==> config.mk <==
export PLATFORM = asap7
export DESIGN_NAME = alu_result_fifo
export DESIGN_NICKNAME = d
export VERILOG_FILES = /design/src/rtl/alu_result_fifo.sv
export SDC_FILE = /design/constraint.sdc
export NUM_CORES = 1
export LEC_CHECK = 0
export ABC_AREA = 1
export BUFFER_PORTS_ARGS = -buffer_cell BUFx2_ASAP7_75t_R
export CORE_MARGIN = 3
export CORE_UTILIZATION = 35
export CORNER = WC
export CTS_BUF_LIST = BUFx16f_ASAP7_75t_R
export DETAILED_ROUTE_END_ITERATION = 8
export PLACE_DENSITY = 0.56
export SYNTH_ARGS = -nofsm -noshare
export SYNTH_HDL_FRONTEND = slang
export SYNTH_SLANG_ARGS = --single-unit
==> constraint.sdc <==
# times in ps, capacitances in fF
create_clock -name clk -period 1144 [get_ports clk]
set_input_delay 343.2 -clock clk [delete_from_list [all_inputs] [get_ports clk]]
set_output_delay 343.2 -clock clk [all_outputs]
set_load 5 [all_outputs]
==> src/rtl/alu_result_fifo.sv <==
// alu_result_fifo: first-word-fall-through buffer for packed ALU result words,
// with a sticky error flag and saturating error/zero event counters.
module alu_result_fifo #(
  parameter int DEPTH = 4,
  parameter int LW    = 3
) (
  input  logic          clk,
  input  logic          rst,
  input  logic [7:0]    in_word,
  input  logic          in_valid,
  output logic          in_ready,
  output logic [7:0]    out_word,
  output logic          out_valid,
  input  logic          out_ready,
  input  logic          clr_status,
  output logic [LW-1:0] level,
  output logic          err_sticky,
  output logic [7:0]    err_count,
  output logic [7:0]    zero_count
);
  localparam int PW = $clog2(DEPTH);
  logic [7:0]    mem_q [DEPTH];
  logic [7:0]    mem_d [DEPTH];
  logic [PW-1:0] wr_ptr_q, wr_ptr_d, rd_ptr_q, rd_ptr_d;
  logic [LW-1:0] level_q, level_d;
  logic          err_sticky_q, err_sticky_d;
  logic [7:0]    err_count_q, err_count_d, zero_count_q, zero_count_d;
  logic          push, pop, err_ev, zero_ev;
  // in_ready depends only on stored level, so a pop cannot free a full slot in the same cycle
  assign in_ready   = (level_q < LW'(DEPTH)) & ~rst;
  assign out_valid  = level_q != '0;
  assign out_word   = out_valid ? mem_q[rd_ptr_q] : 8'h00;
  assign push       = in_valid & in_ready;
  assign pop        = out_valid & out_ready & ~rst;
  assign err_ev     = push & in_word[4];
  assign zero_ev    = push & in_word[7];
  assign level      = level_q;
  assign err_sticky = err_sticky_q;
  assign err_count  = err_count_q;
  assign zero_count = zero_count_q;
  always_comb begin
    mem_d = mem_q;
    if (push) mem_d[wr_ptr_q] = in_word;
    wr_ptr_d     = push ? wr_ptr_q + PW'(1) : wr_ptr_q;
    rd_ptr_d     = pop ? rd_ptr_q + PW'(1) : rd_ptr_q;
    level_d      = (push & ~pop) ? level_q + LW'(1) : (~push & pop) ? level_q - LW'(1) : level_q;
    err_sticky_d = err_ev ? 1'b1 : clr_status ? 1'b0 : err_sticky_q;
    err_count_d  = err_ev ? (clr_status ? 8'd1 : (err_count_q == 8'hFF ? 8'hFF : err_count_q + 8'd1))
                 : clr_status ? 8'd0 : err_count_q;
    zero_count_d = zero_ev ? (clr_status ? 8'd1 : (zero_count_q == 8'hFF ? 8'hFF : zero_count_q + 8'd1))
                 : clr_status ? 8'd0 : zero_count_q;
  end
  always_ff @(posedge clk) begin
    mem_q <= mem_d;
    if (rst) begin
      wr_ptr_q     <= '0;
      rd_ptr_q     <= '0;
      level_q      <= '0;
      err_sticky_q <= 1'b0;
      err_count_q  <= 8'd0;
      zero_count_q <= 8'd0;
    end else begin
      wr_ptr_q     <= wr_ptr_d;
      rd_ptr_q     <= rd_ptr_d;
      level_q      <= level_d;
      err_sticky_q <= err_sticky_d;
      err_count_q  <= err_count_d;
      zero_count_q <= zero_count_d;
    end
  end
endmodule

==> out/metrics.yaml <==
timing:
  worst_slack_ps: 260
  fin_skew_ps: 3.19
  fin_crit_ps: 884
  finalSetupViolCount: 0
  tightestPinTransition_ps: 224
  rsz0062_at_grt: "false"
  finalHoldViolations: 0
  slew-limit-headroom_pct: 29.9
  fin_setup_tns_ps: 0
  fin_crit_sh_pct: 77.2
  max_clock_freq_mhz: 1130
  holdWs_ps: 96.3
  drv_slew: 0
grt:
  globalRouteOverflowTotal: 0
  m2_usage_pct: 7.40
  use_m3_pct: 6.40
  grt_first_pass_wirelength_microns: 1320
  busiest_layer: "M2"
  gr-usage-m4_pct: 2.50
  grt_pass1_vias: 2608
  grt_usage_pct: 3.56
  grt_max_degree: 19
layout:
  syn_to_final_growth_pct: 14.3
  final_layout_size_suffix_gt1_share_pct: 26.1
  finish.utilization_pct: 41.9
  num_antenna_cells: 0
  multiInputGateArea_sq_um: 23.1
  seqCellArea_sq_um: 16.3
  fin_nets: 381
  instances_no_fill: 446
  fill_cells: 593
synthesis:
  yosysWarnings: 1
  synthAdderAreaFrac_pct: 0.482
  seq_area_frac_synth_pct: 38.6
  synthSimpleGateAreaFrac_pct: 23.2
  yosys.cell_types.count: 25
  synth_comb_area_leader: "compound AO/OA/AOI/OAI gates"
  synth_fp_nets: 346
  synth_compound_area_share_pct: 26.9
  synthCells: 332
  yosysTopAreaCell: "DFFHQNx1"
  synth.area.top_cells: "DFFHQNx1 (39%), NAND2x1 (11%), AO21x1 (10%)"
  synth_top_cell_area_share_pct: 38.6
  synthXorXnorAreaFrac_pct: 4.17
  syn-cell-area_sq_um: 42.3
  ys_seq_elements: 56
  post_synth.cell_area_avg_sq_um: 0.127
min_path:
  holdPathEnd: "mem_q[27]$_DFFE_PP_"
  hold-path-cell-count: 2
  hp-start: "mem_q[27]$_DFFE_PP_"
  hp-class: "reg -> reg"
floorplan:
  rows: 39
  design.core.area_sq_um: 115
  dieHeight_microns: 17.0
  ios: 43
  die-area_sq_um: 289
  start_util_pct: 36.7
  die_w_microns: 17.0
route:
  vias: 2730
  dr.pass1.iters: 3
  routed_wl_microns: 834
  ant_nets: 0
  drt_iter0_drc: 49
  vias_per_cell: 6.12
  wl_per_cell_microns: 1.87
  drc: 0
clock_network:
  h-tree-depth: 2
  worstSkewPairLatency_ps: 58
  post_cts_resized: 0
  cts_buffer_depth: 2
  cts_buffers: 5
  clock-sinks: 56
  cts_tree: "done"
  post-cts-setup-buffers: 0
  clk_pin_slew_ps: 18
  postCtsHoldBufs: 0
  cts_root_buf: "BUFx16f"
setup_path:
  r2r_start: "level[2]$_SDFFE_PP0P_"
  reg2reg_depth: 9
  cp-start-kind: "input pin"
  crit_type: "in -> out"
  timing.rr.end: "level[1]$_SDFFE_PP0P_"
  regToRegSetupSlack_ps: 722
  arrival_ps: 540
  cp.required_ps: 801
  endpoint_kind: "output port"
  cp_max_fo: 17
placement:
  dp_slack_ps: 258
  gp_congestion: 0.521
  dp_hpwl_microns: 607
  dp.cells: 438
  portBuffers: 42
pwr:
  powerDensity_nw_per_um2: 3310
  leakagePower_nw: 571
  ir_drop_mv: 2.05
outcome:
  status: "complete, no violations"
flow_run:
  cap_violations: 0
-- critical path: stages --
cell and delay (ps):
BUFx2 81, NOR2x2 54, BUFx2 55
-- how the worst max path moves through the flow --
| stage | from | to | slack, ps |
|---|---|---|---|
| final | rst | in_ready | 260 |
| after CTS | rst | in_ready | 258 |
| after floorplan | rst | in_ready | 395 |
| after global routing | rst | in_ready | 249 |
| after detailed placement | rst | in_ready | 258 |
| after global placement | rst | in_ready | 260 |
-- state kept, by name, indices dropped and copies added (netlist names) --
register    cells
mem_q          32
err_count       8
zero_count      8
level           3
rd_ptr_q        2
wr_ptr_q        2
err_sticky      1
-- power breakdown --
group | switching (W) | total, W | internal [W]
logic | 0.0000252 | 0.0000485 | 0.0000229
clock network | 0.0000173 | 0.0000418 | 0.0000245
registers | 0.00000675 | 0.0000699 | 0.0000630
-- synth_stat cells --
cell type  number
AO32x1          1
NAND2x2         2
INVx4           2
AO21x1         50
NOR2x1         33
NAND2x1        53
BUFx6f          3
INVx2           1
AND3x1          3
NOR2x2          3
OR3x1           2
INVx1          30
AO21x2          3
OAI21x1        15
XNOR2x2         2
BUFx2           7
OA21x2         21
DFFHQNx1       56
XOR2x2          9
FAx1            1
BUFx3           4
AOI21x1        23
AND2x2          3
AND3x4          1
NAND3x1         4
-- placed cells by master (no fill, tap or decap), drive strengths merged --
| master | n |
|---|---|
| CKINVDC | 1 |
| FA | 1 |
| AND3 | 4 |
| NAND3 | 4 |
| NOR2 | 36 |
| AOI21 | 23 |
| XOR2 | 9 |
| AO32 | 1 |
| XNOR2 | 2 |
| NAND2 | 55 |
| AO21 | 53 |
| OA21 | 21 |
| DFFHQN | 56 |
| AND2 | 3 |
| OR3 | 2 |
| INV | 35 |
| BUF | 47 |
| OAI21 | 15 |
-- cells by family after synthesis --
kind of cell    count (synthesis)
buf+inv                        47
compound gates                113
xor+xnor                       11
flops                          56
simple gates                  104
fa+ha+maj                       1
-- routing by layer --
| metal | part of all wire (%) | vias up | wire [microns] |
|---|---|---|---|
| M1 | - | 1141 | - |
| M2 | 41 | 1460 | 340 |
| M3 | 43 | 99 | 361 |
| M4 | 12 | 30 | 96 |
| M5 | 4.2 | 0 | 35 |
| M6 | 0 | 0 | 0 |
| M7 | 0 | - | 0 |
-- through the flow --
stage                     instance area, sq um  power, W
after global routing                      48.4  0.000166
after global placement                    46.3  0.000120
after floorplan                           42.3  0.000112
final                                     48.4  0.000160
after CTS                                 48.4  0.000162
after detailed placement                  46.3  0.000120
-- area by class of cell --
class	instances	area share (%)
repair buffers	42	6.33
flip-flops and latches	56	33.8
well taps	78	4.70
multi-input cells	229	47.8
inverters	33	3.19
clock inverters	3	0.874
clock buffers	5	3.32
No activity file was read; power rests on OpenSTA's default activity.
